### src/rtl/morse_sequencer.sv
`default_nettype none
// ============================================================================
// Module   : morse_sequencer
// Purpose  : Morse keying controller. Accepts symbol indices over a
//            valid/ready handshake into a one-entry buffer, expands each
//            symbol into ITU element codes (DOT/DASH/GAP) and presents
//            them on o_p_data for a 3-bit shift-out register. That register
//            is clocked by the unit strobe o_shift and pulses i_next
//            whenever it loads o_p_data.
// Ports    : clk, rst_n       - clock, asynchronous active-low reset
//            i_char_valid     - requester offers a symbol
//            i_char_data[5:0] - 0-25 A-Z, 26-35 digits 0-9, 36 word space,
//                               37-63 invalid
//            o_char_ready     - buffer empty (symbol accepted on valid&ready)
//            o_err            - one-cycle pulse when an invalid index unloads
//            o_busy           - buffer full or sequencer not idle
//            o_shift          - one-cycle unit strobe every UNIT_CYCLES clocks
//            o_p_data[2:0]    - element code offered to the shift register
//            i_next           - shift register consumed o_p_data this cycle
// Revision : 1.0 - initial release
// ============================================================================
module morse_sequencer #(
  parameter int UNIT_CYCLES = 1200000,
  parameter int CNT_W       = 21
) (
  input  logic       clk,
  input  logic       rst_n,
  input  logic       i_char_valid,
  input  logic [5:0] i_char_data,
  output logic       o_char_ready,
  output logic       o_err,
  output logic       o_busy,
  output logic       o_shift,
  output logic [2:0] o_p_data,
  input  logic       i_next
);

  localparam logic [CNT_W-1:0] c_UNIT_LAST = CNT_W'(UNIT_CYCLES - 1);
  localparam logic [2:0]       c_DOT       = 3'b001;
  localparam logic [2:0]       c_DASH      = 3'b111;
  localparam logic [2:0]       c_GAP       = 3'b000;
  localparam logic [5:0]       c_LAST_SYM  = 6'd35;
  localparam logic [5:0]       c_WORD_SP   = 6'd36;

  typedef enum logic [2:0] {
    S_IDLE = 3'd0,
    S_ELEM = 3'd1,
    S_IGAP = 3'd2,
    S_LGAP = 3'd3,
    S_WGAP = 3'd4
  } state_t;

  state_t           r_state;
  logic [CNT_W-1:0] r_unit_cnt;
  logic             r_buf_full;
  logic [5:0]       r_buf_data;
  logic [4:0]       r_pat;
  logic [2:0]       r_elem_cnt;
  logic [2:0]       r_gap_cnt;
  logic             r_err;
  logic [4:0]       w_dec_pat;
  logic [2:0]       w_dec_cnt;

  // Returns {element count, pattern}; pattern bit0 is the first element,
  // a 1 marks a dash. Non-letter/digit indices decode to zero (unused).
  function automatic logic [7:0] f_decode(input logic [5:0] idx);
    case (idx)
      6'd0:  f_decode = {3'd2, 5'b00010}; // A .-
      6'd1:  f_decode = {3'd4, 5'b00001}; // B -...
      6'd2:  f_decode = {3'd4, 5'b00101}; // C -.-.
      6'd3:  f_decode = {3'd3, 5'b00001}; // D -..
      6'd4:  f_decode = {3'd1, 5'b00000}; // E .
      6'd5:  f_decode = {3'd4, 5'b00100}; // F ..-.
      6'd6:  f_decode = {3'd3, 5'b00011}; // G --.
      6'd7:  f_decode = {3'd4, 5'b00000}; // H ....
      6'd8:  f_decode = {3'd2, 5'b00000}; // I ..
      6'd9:  f_decode = {3'd4, 5'b01110}; // J .---
      6'd10: f_decode = {3'd3, 5'b00101}; // K -.-
      6'd11: f_decode = {3'd4, 5'b00010}; // L .-..
      6'd12: f_decode = {3'd2, 5'b00011}; // M --
      6'd13: f_decode = {3'd2, 5'b00001}; // N -.
      6'd14: f_decode = {3'd3, 5'b00111}; // O ---
      6'd15: f_decode = {3'd4, 5'b00110}; // P .--.
      6'd16: f_decode = {3'd4, 5'b01011}; // Q --.-
      6'd17: f_decode = {3'd3, 5'b00010}; // R .-.
      6'd18: f_decode = {3'd3, 5'b00000}; // S ...
      6'd19: f_decode = {3'd1, 5'b00001}; // T -
      6'd20: f_decode = {3'd3, 5'b00100}; // U ..-
      6'd21: f_decode = {3'd4, 5'b01000}; // V ...-
      6'd22: f_decode = {3'd3, 5'b00110}; // W .--
      6'd23: f_decode = {3'd4, 5'b01001}; // X -..-
      6'd24: f_decode = {3'd4, 5'b01101}; // Y -.--
      6'd25: f_decode = {3'd4, 5'b00011}; // Z --..
      6'd26: f_decode = {3'd5, 5'b11111}; // 0 -----
      6'd27: f_decode = {3'd5, 5'b11110}; // 1 .----
      6'd28: f_decode = {3'd5, 5'b11100}; // 2 ..---
      6'd29: f_decode = {3'd5, 5'b11000}; // 3 ...--
      6'd30: f_decode = {3'd5, 5'b10000}; // 4 ....-
      6'd31: f_decode = {3'd5, 5'b00000}; // 5 .....
      6'd32: f_decode = {3'd5, 5'b00001}; // 6 -....
      6'd33: f_decode = {3'd5, 5'b00011}; // 7 --...
      6'd34: f_decode = {3'd5, 5'b00111}; // 8 ---..
      6'd35: f_decode = {3'd5, 5'b01111}; // 9 ----.
      default: f_decode = 8'd0;
    endcase
  endfunction

  assign {w_dec_cnt, w_dec_pat} = f_decode(r_buf_data);

  // Free-running unit timer; the strobe keeps running while idle so the
  // shift register always has a time base.
  always_ff @(posedge clk or negedge rst_n) begin
    if (!rst_n) begin
      r_unit_cnt <= '0;
    end else if (r_unit_cnt == c_UNIT_LAST) begin
      r_unit_cnt <= '0;
    end else begin
      r_unit_cnt <= r_unit_cnt + CNT_W'(1);
    end
  end

  assign o_shift = (r_unit_cnt == c_UNIT_LAST);

  // Buffer and element sequencer. A write needs an empty buffer and an
  // unload needs a full one, so the two never collide.
  always_ff @(posedge clk or negedge rst_n) begin
    if (!rst_n) begin
      r_state    <= S_IDLE;
      r_buf_full <= 1'b0;
      r_buf_data <= '0;
      r_pat      <= '0;
      r_elem_cnt <= '0;
      r_gap_cnt  <= '0;
      r_err      <= 1'b0;
    end else begin
      r_err <= 1'b0;

      if (i_char_valid && !r_buf_full) begin
        r_buf_full <= 1'b1;
        r_buf_data <= i_char_data;
      end

      case (r_state)
        // A next here only burns a GAP unit; the unload ignores it.
        S_IDLE: begin
          if (r_buf_full) begin
            r_buf_full <= 1'b0;
            if (r_buf_data <= c_LAST_SYM) begin
              r_pat      <= w_dec_pat;
              r_elem_cnt <= w_dec_cnt;
              r_state    <= S_ELEM;
            end else if (r_buf_data == c_WORD_SP) begin
              // LGAP of the previous letter already supplied 3 units.
              r_gap_cnt <= 3'd4;
              r_state   <= S_WGAP;
            end else begin
              r_err <= 1'b1;
            end
          end
        end
        S_ELEM: begin
          if (i_next) begin
            if (r_elem_cnt > 3'd1) begin
              r_pat      <= r_pat >> 1;
              r_elem_cnt <= r_elem_cnt - 3'd1;
              r_state    <= S_IGAP;
            end else begin
              r_gap_cnt <= 3'd3;
              r_state   <= S_LGAP;
            end
          end
        end
        S_IGAP: begin
          if (i_next) begin
            r_state <= S_ELEM;
          end
        end
        S_LGAP, S_WGAP: begin
          if (i_next) begin
            r_gap_cnt <= r_gap_cnt - 3'd1;
            if (r_gap_cnt == 3'd1) begin
              r_state <= S_IDLE;
            end
          end
        end
        default: r_state <= S_IDLE;
      endcase
    end
  end

  always_comb begin
    o_p_data = c_GAP;
    if (r_state == S_ELEM) begin
      o_p_data = r_pat[0] ? c_DASH : c_DOT;
    end
  end

  assign o_char_ready = !r_buf_full;
  assign o_busy       = r_buf_full || (r_state != S_IDLE);
  assign o_err        = r_err;

endmodule
`default_nettype wire

### config.mk
export PLATFORM = ihp-sg13g2
export DESIGN_NAME = morse_sequencer
export DESIGN_NICKNAME = d
export VERILOG_FILES = /design/src/rtl/morse_sequencer.sv
export SDC_FILE = /design/constraint.sdc
export NUM_CORES = 1
export LEC_CHECK = 0
export BUFFER_PORTS_ARGS = -buffer_cell sg13g2_buf_2
export CAP_MARGIN = 20
export CORE_ASPECT_RATIO = 0.75
export CORE_UTILIZATION = 65
export DETAILED_ROUTE_END_ITERATION = 10
export PLACE_DENSITY = 0.94
export REMOVE_ABC_BUFFERS = 1
export SLEW_MARGIN = 25
export SYNTH_ARGS = -nofsm -noshare
export SYNTH_HDL_FRONTEND = slang
export SYNTH_SLANG_ARGS = --single-unit
### constraint.sdc
create_clock -name clk -period 2.3 [get_ports clk]
set_clock_uncertainty 0.2 [all_clocks]
set_input_delay 0.345 -clock clk [delete_from_list [all_inputs] [get_ports clk]]
set_output_delay 0.345 -clock clk [all_outputs]
set_load 0.01 [all_outputs]
==> metrics.txt, run 1 <==
# TYPE chip_impl_metric gauge
chip_impl_info{name="startpoint_type",value="register"} 1
chip_impl_metric{name="insertion_delay",unit="ns"} 0.22
chip_impl_metric{name="timing.final.crit_period",unit="ns"} 1.85
chip_impl_info{name="critPathCaptureType",value="output pin"} 1
chip_impl_metric{name="cellInternalPower",unit="mW"} 1.78
chip_impl_metric{name="hold_viol",unit=""} 0
chip_impl_info{name="worst_hold_startpoint",value="r_state[2]"} 1
chip_impl_metric{name="vias",unit=""} 2180
chip_impl_metric{name="dp_cells",unit=""} 321
chip_impl_info{name="crit_type",value="reg -> out"} 1
chip_impl_metric{name="final_min_period_over_clock_period",unit="%"} 80.5
chip_impl_metric{name="routed_wl",unit="um"} 7340
chip_impl_metric{name="maximum_number_of_pins_on_one_net_before_global_route_repair",unit=""} 9
chip_impl_metric{name="grt_usage",unit="%"} 7.64
chip_impl_metric{name="drcViolationCount",unit=""} 0
chip_impl_metric{name="finalSetupViolCount",unit=""} 0
chip_impl_metric{name="nWellTaps",unit=""} 0
chip_impl_metric{name="fin_setup_tns",unit="ns"} 0
chip_impl_metric{name="grt_pass1_vias",unit=""} 2102
chip_impl_metric{name="max-slew-margin-rel",unit="%"} 89.3
chip_impl_metric{name="power_frac_seq",unit="%"} 51.5
chip_impl_info{name="cts.root.buffer_cell",value="buf_4"} 1
chip_impl_metric{name="die_outline_height",unit="um"} 108
chip_impl_metric{name="worst-endpoint-arrival",unit="ns"} 1.31
chip_impl_metric{name="die_area",unit="mm^2"} 0.0142
chip_impl_metric{name="reg2reg_depth",unit=""} 8
chip_impl_info{name="yosys_most_used_dff",value="dfrbpq_1"} 1
chip_impl_metric{name="grt_antenna_before_repair",unit=""} 0
chip_impl_metric{name="r2r_setup_slack",unit="ns"} 0.69
chip_impl_metric{name="pin_count",unit=""} 17
chip_impl_info{name="worst_hold_path.endpoint",value="r_state[1]"} 1
chip_impl_metric{name="final-max-slew-violation-count",unit=""} 0
chip_impl_info{name="run_status",value="finished clean"} 1
chip_impl_metric{name="detail_route.vias_per_cell",unit=""} 6.51
chip_impl_metric{name="hold-path-cell-count",unit=""} 1
chip_impl_metric{name="fin_cells",unit=""} 335
chip_impl_metric{name="drv_fanout",unit=""} 0
chip_impl_metric{name="place_area",unit="mm^2"} 0.00475
chip_impl_metric{name="worst-path-max-fanout",unit=""} 8
chip_impl_metric{name="post_synth_instance_area",unit="mm^2"} 0.00459
chip_impl_info{name="rr_endpoint",value="r_elem_cnt[2]"} 1
chip_impl_metric{name="die_w",unit="um"} 132
chip_impl_metric{name="seq_area_frac_synth",unit="%"} 45.9
chip_impl_metric{name="number_of_register_bits_inferred_by_synthesis",unit=""} 43
chip_impl_metric{name="wire_length_of_the_first_global_routing_pass",unit="um"} 12300
chip_impl_metric{name="filler_cell_count",unit=""} 282
chip_impl_metric{name="dp.final_hpwl",unit="um"} 5610
chip_impl_metric{name="antenna_violating_nets_post_route",unit=""} 0
chip_impl_metric{name="library_cells_used_by_synthesis",unit=""} 32
chip_impl_metric{name="power_density",unit="mW/mm^2"} 538
chip_impl_metric{name="cap_violations",unit=""} 0
chip_impl_metric{name="power.share.switching",unit="%"} 32.5
chip_impl_metric{name="routedWlPerCell",unit="um"} 21.9
chip_impl_metric{name="drt_pre_antenna_iters",unit=""} 4
chip_impl_info{name="layout.cells.most_common_list",value="dfrbpq_1 (43), nand2_1 (34), o21ai_1 (33)"} 1
chip_impl_metric{name="cts-root-to-sink-buffers",unit=""} 2
chip_impl_metric{name="stdcell_area",unit="mm^2"} 0.00491
chip_impl_metric{name="rows",unit=""} 18
chip_impl_metric{name="share_clk_of_total_power",unit="%"} 11.7
chip_impl_metric{name="nets",unit=""} 342
chip_impl_metric{name="combinationalPowerShare",unit="%"} 36.8
chip_impl_metric{name="worst_slew_pin_slew",unit="ns"} 0.269
chip_impl_metric{name="cellLeakagePower",unit="nW"} 130
chip_impl_metric{name="gp_congestion",unit=""} 0.456
chip_impl_metric{name="highest_clock_rate",unit="MHz"} 540
chip_impl_metric{name="detail_route.iter0.violations",unit=""} 136
chip_impl_metric{name="n_antenna_cell",unit=""} 0
chip_impl_metric{name="cts_made_buffers",unit=""} 9
chip_impl_metric{name="drive_gt1_share",unit="%"} 9.25
chip_impl_metric{name="synthesis.instances",unit=""} 299
chip_impl_metric{name="metal4_wirelength",unit="um"} 406
chip_impl_metric{name="cts_max_level",unit=""} 3
chip_impl_metric{name="cts.hold.buffers_added",unit=""} 0
chip_impl_metric{name="grt-ovfl-total",unit=""} 0
chip_impl_info{name="regToRegStartpoint",value="r_state[2]"} 1
chip_impl_metric{name="ys_warn_count",unit=""} 1
chip_impl_metric{name="cts_repair_resize_count",unit=""} 0
chip_impl_metric{name="power.net_switching",unit="mW"} 0.857
chip_impl_metric{name="vdd.ir_drop.worst",unit="V"} 0.00575
chip_impl_info{name="most_common_cell_after_layout_fill_and_taps_aside",value="dfrbpq_1"} 1
chip_impl_metric{name="initial_utilization",unit="%"} 70.0
chip_impl_metric{name="port_buffers",unit=""} 16
chip_impl_metric{name="cts.sinks",unit=""} 43
chip_impl_metric{name="syn-mean-instance-area",unit="um^2"} 15.4
chip_impl_info{name="cts_tree",value="built"} 1
chip_impl_info{name="setup.worst_path.start",value="r_unit_cnt[0]"} 1
chip_impl_metric{name="clk_pin_slew_worst_paths",unit="ns"} 0.05
chip_impl_metric{name="post-cts-setup-buffer-count",unit=""} 0
chip_impl_metric{name="wirelength_metal2",unit="um"} 3790
chip_impl_metric{name="core_area",unit="mm^2"} 0.00656
chip_impl_metric{name="area_growth_syn_to_layout",unit="%"} 6.87
chip_impl_metric{name="worst_ep_required_time",unit="ns"} 1.75
chip_impl_info{name="unrepaired_setup_endpoints_after_global_routing",value="no"} 1
chip_impl_metric{name="wl_metal3",unit="um"} 3140
chip_impl_info{name="worstHoldPathType",value="reg -> reg"} 1
-- cells by family (layout without fill, tap and decap cells) --
logic type | count (synthesis) | in the layout | share of synthesized area (%)
compound gates | 70 | 70 | 15.6
xor+xnor | 21 | 21 | 6.64
buf+inv | 34 | 70 | 5.33
flops | 43 | 43 | 45.9
mux | 6 | 6 | 2.80
simple gates | 125 | 125 | 23.8
-- power by group through the flow --
stage / combinational (mW) / clock (mW) / sequential, mW
after floorplan: 0.639 / 0 / 1.40
after detailed placement: 0.953 / 0 / 1.37
after global placement: 0.926 / 0 / 1.36
after CTS: 0.960 / 0.317 / 1.36
after global routing: 1.08 / 0.350 / 1.38
final: 0.972 / 0.309 / 1.36
-- how the worst max path moves through the flow --
stage	depth (start not counted)	slack [ns]	to
floorplan	4	0.85	o_p_data[1]
global placement	8	0.77	r_elem_cnt[2]
detailed placement	8	0.72	r_elem_cnt[0]
CTS	5	0.46	o_shift
global route	5	0.29	o_shift
finish	5	0.45	o_shift
-- Yosys cell counts, drive strengths merged, types with 8 or more instances --
master  number  area [um^2]
nand2       34          247
xnor2       13          189
nor2        34          258
xor2         8          116
nand2b       8         78.0
dfrbpq      43         2110
inv         19          105
o21ai       33          299
buf         15          140
a21oi       17          154
a221oi       9          131
nor3        10         90.7
nand3        9         81.6
-- critical path, cell delays in order, from the launching register on --
cell	delay (ns)
dfrbpq_1	0.23
nand3_1	0.14
nor2_1	0.17
nand4_1	0.22
nor2_2	0.20
buf_2	0.13
-- area by class of cell --
class / count / area (um^2) / area share [%]
clock inverter: 5 / 27.2 / 0.554
multi-input combinational: 222 / 2240 / 45.7
clock buffer: 9 / 131 / 2.66
sequential: 43 / 2110 / 42.9
inverter: 19 / 105 / 2.14
timing repair buffer: 37 / 298 / 6.06
-- metal layers --
metal / up-vias / track usage, % / share of wire, %
Metal5: - / 0 / 0
Metal4: 0 / 0.458 / 5.5
Metal2: 956 / 20.4 / 52
Metal3: 89 / 11.2 / 43
Metal1: 1135 / - / -
-- state kept, by name (all words and copies together) (netlist names) --
signal,flops
r_gap_cnt,3
r_buf_full,1
r_pat,5
r_elem_cnt,3
o_err,1
r_unit_cnt,21
r_state,3
r_buf_data,6
-- through the flow --
stage	setup WS (ns)	power [mW]	util, %	hold WS, ns
after global routing	0.286	2.81	74.8	0.0762
after global placement	0.774	2.29	72.4	0.0483
final	0.449	2.64	74.8	0.0757
after CTS	0.457	2.64	74.8	0.0747
after detailed placement	0.717	2.32	72.4	0.0602
after floorplan	0.851	2.04	-	0.0614
(Power assumes the default switching activity.)
==> run 2, diff against run 1 <==
CORE_UTILIZATION = 54   (was 65)
PLACE_DENSITY = 0.84   (was 0.94)
clock period = 1.5 ns   (was 2.3 ns; I/O delays follow)
==> run 2 against run 1 <==
Against the previous run:
- sequential power grew 54%
- count of clock-buffer cells in the layout is the same
- sequential cell count unchanged
- setup slack got worse by 0.38 ns
- via count up 5.8%
- die area increased by 14%
- largest power group unchanged
- sequential share of layout area is 2.7 points lower
- register-to-register slack got worse by 0.61 ns
- critical path depth stayed put
- critical path type unchanged
- highest routed layer is now Metal5
- hold slack worse by 0.063 ns
==> metrics.txt, run 2 (synthesis results as in run 1) <==
# TYPE chip_impl_metric gauge
chip_impl_metric{name="cts_max_level",unit=""} 3
chip_impl_info{name="grt_most_used_layer",value="Metal2"} 1
chip_impl_metric{name="cap_violations",unit=""} 0
chip_impl_metric{name="final_util",unit="%"} 65.8
chip_impl_metric{name="drv_fanout",unit=""} 0
chip_impl_metric{name="grt_antenna_before_repair",unit=""} 0
chip_impl_metric{name="drcViolationCount",unit=""} 0
chip_impl_info{name="cts.root.buffer_cell",value="buf_4"} 1
chip_impl_metric{name="global_route.usage.metal4",unit="%"} 0
chip_impl_metric{name="detail_route.iter0.violations",unit=""} 190
chip_impl_metric{name="detail_route.vias_per_cell",unit=""} 6.29
chip_impl_info{name="most_common_cell_after_layout_fill_and_taps_aside",value="buf_1"} 1
chip_impl_metric{name="dp.final_hpwl",unit="um"} 5960
chip_impl_metric{name="pre_cts_slack",unit="ns"} 0.0586
chip_impl_info{name="startpoint_type",value="register"} 1
chip_impl_metric{name="grt_usage",unit="%"} 7.25
chip_impl_metric{name="die_w",unit="um"} 142
chip_impl_metric{name="power_density",unit="mW/mm^2"} 800
chip_impl_metric{name="finalSetupViolCount",unit=""} 0
chip_impl_metric{name="worst-endpoint-arrival",unit="ns"} 1.00
chip_impl_info{name="setup.worst_path.start",value="r_unit_cnt[0]"} 1
chip_impl_metric{name="area_growth_syn_to_layout",unit="%"} 14.9
chip_impl_metric{name="die_area",unit="mm^2"} 0.0163
chip_impl_metric{name="grt_use_metal2",unit="%"} 19.7
chip_impl_metric{name="grt-ovfl-total",unit=""} 0
chip_impl_metric{name="final_critical_path_setup_slack",unit="ns"} 0.0729
chip_impl_metric{name="worst_ep_required_time",unit="ns"} 1.07
chip_impl_metric{name="cts_made_buffers",unit=""} 9
chip_impl_info{name="regToRegStartpoint",value="r_unit_cnt[0]"} 1
chip_impl_metric{name="wire_length_of_the_first_global_routing_pass",unit="um"} 13300
chip_impl_metric{name="insertion_delay",unit="ns"} 0.23
chip_impl_metric{name="grt_util_metal3",unit="%"} 10.6
chip_impl_metric{name="routed_wl",unit="um"} 8020
chip_impl_info{name="worstHoldPathType",value="in -> reg"} 1
chip_impl_metric{name="gp_congestion",unit=""} 0.470
chip_impl_metric{name="maximum_number_of_pins_on_one_net_before_global_route_repair",unit=""} 9
chip_impl_info{name="critPathCaptureType",value="output pin"} 1
chip_impl_metric{name="hold_viol",unit=""} 0
chip_impl_metric{name="drive_gt1_share",unit="%"} 15.5
chip_impl_metric{name="n_antenna_cell",unit=""} 0
chip_impl_metric{name="cellLeakagePower",unit="nW"} 200
chip_impl_metric{name="core_area",unit="mm^2"} 0.00802
chip_impl_metric{name="pin_count",unit=""} 17
chip_impl_metric{name="port_buffers",unit=""} 16
chip_impl_metric{name="routedWlPerCell",unit="um"} 21.9
chip_impl_metric{name="vias",unit=""} 2307
chip_impl_metric{name="clk_pin_slew_worst_paths",unit="ns"} 0.04
chip_impl_metric{name="initial_utilization",unit="%"} 57.3
chip_impl_metric{name="die_outline_height",unit="um"} 115
chip_impl_metric{name="nWellTaps",unit=""} 0
chip_impl_metric{name="antenna_violating_nets_post_route",unit=""} 0
chip_impl_info{name="layout.cells.most_common_list",value="buf_1 (36), nand2_1 (34), dfrbpq_1 (34)"} 1
chip_impl_info{name="regMostFlops",value="r_unit_cnt"} 1
chip_impl_metric{name="rows",unit=""} 20
chip_impl_metric{name="multi_input_comb_area",unit="mm^2"} 0.00227
chip_impl_metric{name="cts-root-to-sink-buffers",unit=""} 2
chip_impl_metric{name="worst_slew_pin_slew",unit="ns"} 0.341
chip_impl_info{name="cts_tree",value="built"} 1
chip_impl_metric{name="layout.area.seq",unit="mm^2"} 0.00212
chip_impl_metric{name="final_min_period_over_clock_period",unit="%"} 95.1
chip_impl_metric{name="max-slew-margin-rel",unit="%"} 86.4
chip_impl_metric{name="highest_clock_rate",unit="MHz"} 701
chip_impl_metric{name="grt_pass1_vias",unit=""} 2308
chip_impl_metric{name="drt_pre_antenna_iters",unit=""} 4
chip_impl_metric{name="cts.sinks",unit=""} 43
chip_impl_info{name="crit_type",value="reg -> out"} 1
chip_impl_metric{name="max_ffs_per_register",unit=""} 21
chip_impl_info{name="unrepaired_setup_endpoints_after_global_routing",value="yes"} 1
chip_impl_info{name="worst_hold_startpoint",value="i_next"} 1
chip_impl_metric{name="vdd.ir_drop.worst",unit="V"} 0.00813
chip_impl_metric{name="nets",unit=""} 374
chip_impl_info{name="top_regs",value="r_unit_cnt (21), r_buf_data (6), r_pat (5)"} 1
chip_impl_metric{name="filler_cell_count",unit=""} 395
chip_impl_metric{name="worst-path-max-fanout",unit=""} 5
chip_impl_info{name="run_status",value="finished clean"} 1
chip_impl_metric{name="final-max-slew-violation-count",unit=""} 0
chip_impl_metric{name="timing.final.crit_period",unit="ns"} 1.43
-- run 2: where the power goes --
group          switching (mW)  total [mW]  internal (mW)
logic                   0.944        1.64          0.693
registers               0.180        2.09           1.92
clock network           0.257       0.487          0.230
-- run 2: layout make-up --
type	count	share of cell area, %
Clock buffer	9	2.48
Clock inverter	5	0.516
Inverter	19	2.03
Multi-Input combinational cell	222	43.0
Sequential cell	43	40.2
Timing Repair Buffer	69	11.8
-- run 2: critical path, stage by stage (launching register included) --
cell and delay, ns:
dfrbpq_2 0.21, nand3_1 0.13, nor2_2 0.10, nand4_1 0.16
nor2_2 0.09, buf_2 0.09
-- run 2: path summary, 6_finish.rpt --
kind	to	slack [ns]	depth (start not counted)
worst max-delay path	o_shift	0.07	5
worst min-delay path	r_state[1]	0.01	3
worst max register to register	r_unit_cnt[7]	0.08	9
worst min register to register	r_unit_cnt[0]	0.08	1
max in group asynchronous	r_unit_cnt[18]	0.72	3
min in group asynchronous	r_unit_cnt[10]	0.03	1
-- run 2: layer usage --
metal / wire length (um) / share of wire (%)
Metal5: 4 / 0.050
Metal4: 344 / 4.3
Metal3: 3400 / 42
Metal2: 4270 / 53
-- run 2: metrics by stage --
stage	total power [mW]	cells	hold slack (ns)	setup TNS (ns)	area (um^2)
global placement	3.57	333	0.0812	0	4850
global route	4.49	367	0.00750	-0.0732	5280
detailed placement	3.62	333	0.0813	0	4850
floorplan	3.12	284	0.0614	0	4450
finish	4.22	367	0.0130	0	5280
CTS	4.14	361	0.00405	0	5190
-- run 2: timing repair --
action	CTS	global route
hold buffers	7	0
pin swaps	2	10
hold endpoints to repair	7	0
setup buffers	7	6
gates resized for setup	5	15
setup endpoints to repair	4	10
==> run 3, diff against run 2 <==
CORE_UTILIZATION = 50   (was 54)
PLACE_DENSITY = 0.79   (was 0.84)
==> run 3 against run 2 <==
Against the previous run:
- design area increased by 0.34%
- combinational power about the same
- via count down 1.4%
- register-to-register slack hardly changed
- utilization is 5.4 points lower
- setup slack worse by 0.018 ns
==> metrics.txt, run 3 (synthesis results as in run 1) <==
# TYPE chip_impl_metric gauge
chip_impl_info{name="regMostFlops",value="r_unit_cnt"} 1
chip_impl_metric{name="reg2reg_depth",unit=""} 9
chip_impl_metric{name="gp_congestion",unit=""} 0.453
chip_impl_info{name="worst_path_max_delay_cell",value="dfrbpq_2"} 1
chip_impl_metric{name="crit_path_max_incr_delay",unit="ns"} 0.21
chip_impl_metric{name="highest_clock_rate",unit="MHz"} 692
chip_impl_metric{name="grt_antenna_before_repair",unit=""} 0
chip_impl_metric{name="antenna_violating_nets_post_route",unit=""} 0
chip_impl_metric{name="vdd.ir_drop.worst",unit="V"} 0.00529
chip_impl_info{name="most_common_cell_after_layout_fill_and_taps_aside",value="buf_1"} 1
chip_impl_info{name="crit_type",value="reg -> out"} 1
chip_impl_info{name="cts_tree",value="built"} 1
chip_impl_info{name="critical_path.cell_chain",value="nand3_1, nor2_2, nand4_1, nor2_2, buf_2"} 1
chip_impl_metric{name="nWellTaps",unit=""} 0
chip_impl_metric{name="finalSetupViolCount",unit=""} 0
chip_impl_metric{name="grt_use_metal2",unit="%"} 16.9
chip_impl_metric{name="final_critical_path_setup_slack",unit="ns"} 0.0553
chip_impl_metric{name="port_buffers",unit=""} 16
chip_impl_metric{name="cts_max_level",unit=""} 3
chip_impl_metric{name="clk_pin_slew_worst_paths",unit="ns"} 0.05
chip_impl_info{name="worstHoldPathType",value="in -> async"} 1
chip_impl_metric{name="n_antenna_cell",unit=""} 0
chip_impl_metric{name="nets",unit=""} 378
chip_impl_metric{name="drcViolationCount",unit=""} 0
chip_impl_metric{name="maximum_number_of_pins_on_one_net_before_global_route_repair",unit=""} 9
chip_impl_metric{name="pin_count",unit=""} 17
chip_impl_metric{name="die_outline_height",unit="um"} 118
chip_impl_metric{name="worst-endpoint-arrival",unit="ns"} 1.02
chip_impl_metric{name="worst_path_buf_inv",unit=""} 1
chip_impl_metric{name="hold_viol",unit=""} 0
chip_impl_metric{name="timing.final.crit_period",unit="ns"} 1.44
chip_impl_metric{name="drv_fanout",unit=""} 0
chip_impl_metric{name="worst_slew_pin_slew",unit="ns"} 0.329
chip_impl_metric{name="fin_hold_ws",unit="ns"} 0.0314
chip_impl_metric{name="grt_usage",unit="%"} 6.59
chip_impl_metric{name="wire_length_of_the_first_global_routing_pass",unit="um"} 13300
chip_impl_metric{name="filler_cell_count",unit=""} 475
chip_impl_metric{name="worst-path-max-fanout",unit=""} 5
chip_impl_info{name="cts.root.buffer_cell",value="buf_4"} 1
chip_impl_metric{name="die_w",unit="um"} 146
chip_impl_metric{name="global_route.usage.metal4",unit="%"} 0.245
chip_impl_info{name="critPathCaptureType",value="output pin"} 1
chip_impl_metric{name="area_growth_syn_to_layout",unit="%"} 15.2
chip_impl_metric{name="core_area",unit="mm^2"} 0.00876
chip_impl_metric{name="grt-ovfl-total",unit=""} 0
chip_impl_metric{name="final-max-slew-violation-count",unit=""} 0
chip_impl_metric{name="power_density",unit="mW/mm^2"} 792
chip_impl_info{name="layout.cells.most_common_list",value="buf_1 (39), dfrbpq_1 (36), nand2_1 (34)"} 1
chip_impl_metric{name="cp.depth",unit=""} 5
chip_impl_metric{name="die_area",unit="mm^2"} 0.0172
chip_impl_metric{name="cts.sinks",unit=""} 43
chip_impl_metric{name="rows",unit=""} 21
chip_impl_metric{name="final_min_period_over_clock_period",unit="%"} 96.3
chip_impl_info{name="run_status",value="finished clean"} 1
chip_impl_info{name="startpoint_type",value="register"} 1
chip_impl_info{name="most_numerous_cell_on_the_critical_path",value="nor2_2"} 1
chip_impl_metric{name="grt_pass1_vias",unit=""} 2278
chip_impl_metric{name="routedWlPerCell",unit="um"} 20.8
chip_impl_metric{name="detail_route.iter0.violations",unit=""} 151
chip_impl_metric{name="routed_wl",unit="um"} 7710
chip_impl_metric{name="dp.final_hpwl",unit="um"} 5710
chip_impl_info{name="crit_family",value="simple AND/OR/NAND/NOR gates"} 1
chip_impl_metric{name="insertion_delay",unit="ns"} 0.23
chip_impl_metric{name="max_ffs_per_register",unit=""} 21
chip_impl_metric{name="initial_utilization",unit="%"} 52.4
chip_impl_metric{name="cts-root-to-sink-buffers",unit=""} 2
chip_impl_info{name="grt_most_used_layer",value="Metal2"} 1
chip_impl_metric{name="drive_gt1_share",unit="%"} 14.0
chip_impl_metric{name="place_area",unit="mm^2"} 0.00487
chip_impl_info{name="unrepaired_setup_endpoints_after_global_routing",value="yes"} 1
chip_impl_metric{name="max-slew-margin-rel",unit="%"} 86.9
chip_impl_metric{name="worst_ep_required_time",unit="ns"} 1.07
chip_impl_metric{name="stdcell_area",unit="mm^2"} 0.00529
chip_impl_info{name="top_regs",value="r_unit_cnt (21), r_buf_data (6), r_pat (5)"} 1
chip_impl_metric{name="vias",unit=""} 2275
chip_impl_metric{name="cts_made_buffers",unit=""} 9
chip_impl_metric{name="drt_pre_antenna_iters",unit=""} 4
chip_impl_metric{name="cap_violations",unit=""} 0
chip_impl_metric{name="pre_cts_slack",unit="ns"} 0.0517
chip_impl_metric{name="detail_route.vias_per_cell",unit=""} 6.13
chip_impl_metric{name="cellLeakagePower",unit="nW"} 241
chip_impl_metric{name="grt_util_metal3",unit="%"} 10.1
-- run 3: changes by cell type in the layout (fill, tap and decap cells not counted), sizes merged --
cell,delta
buf,+3
dlygate4sd3,+1
-- run 3: final cells by class --
type                    instances  area [um^2]  area share [%]
multi-input cells             222         2260            42.6
inverters                      19          107            2.02
repair buffers                 73          655            12.4
clock inverters                 5         27.2           0.514
flip-flops and latches         43         2120            40.0
clock buffers                   9          131            2.47
-- run 3: path summary, 6_finish.rpt --
path,startpoint,slack (ns),end
worst max-delay path,r_unit_cnt[0],0.06,o_shift
worst min-delay path,rst_n,0.03,r_unit_cnt[12]
worst max register to register,r_unit_cnt[0],0.07,r_unit_cnt[7]
worst min register to register,r_unit_cnt[0],0.08,r_unit_cnt[0]
max in group asynchronous,rst_n,0.69,r_unit_cnt[19]
min in group clk,r_unit_cnt[0],0.08,r_unit_cnt[0]
-- run 3: timing repair --
action | CTS | global route
endpoints found under the setup margin | 3 | 14
resized for setup | 3 | 12
hold buffers | 8 | 0
endpoints found under the hold margin | 8 | 0
setup buffers | 7 | 6
pin swaps | 1 | 8
-- run 3: through the flow --
step           setup TNS [ns]  power, mW  utilization, %  std cells
2_1_floorplan               0       3.12               -        284
3_3_place_gp                0       3.60            55.6        336
3_5_place_dp                0       3.63            55.6        336
4_1_cts                     0       4.14            59.5        365
5_1_grt               -0.0358       4.50            60.4        371
6_report                    0       4.19            60.4        371
-- run 3: routing by layer --
layer   vias to the layer above  part of all wire, %  routed length [um]
Metal1                     1212                    -                   -
Metal2                      994                   52                3990
Metal3                       66                   43                3290
Metal4                        3                  5.4                 417
Metal5                        -                 0.31                  24
-- run 3: power by group --
part | internal [mW] | switching, mW
Sequential | 1.91 | 0.156
Clock | 0.230 | 0.253
Combinational | 0.699 | 0.944
Total | 2.84 | 1.35
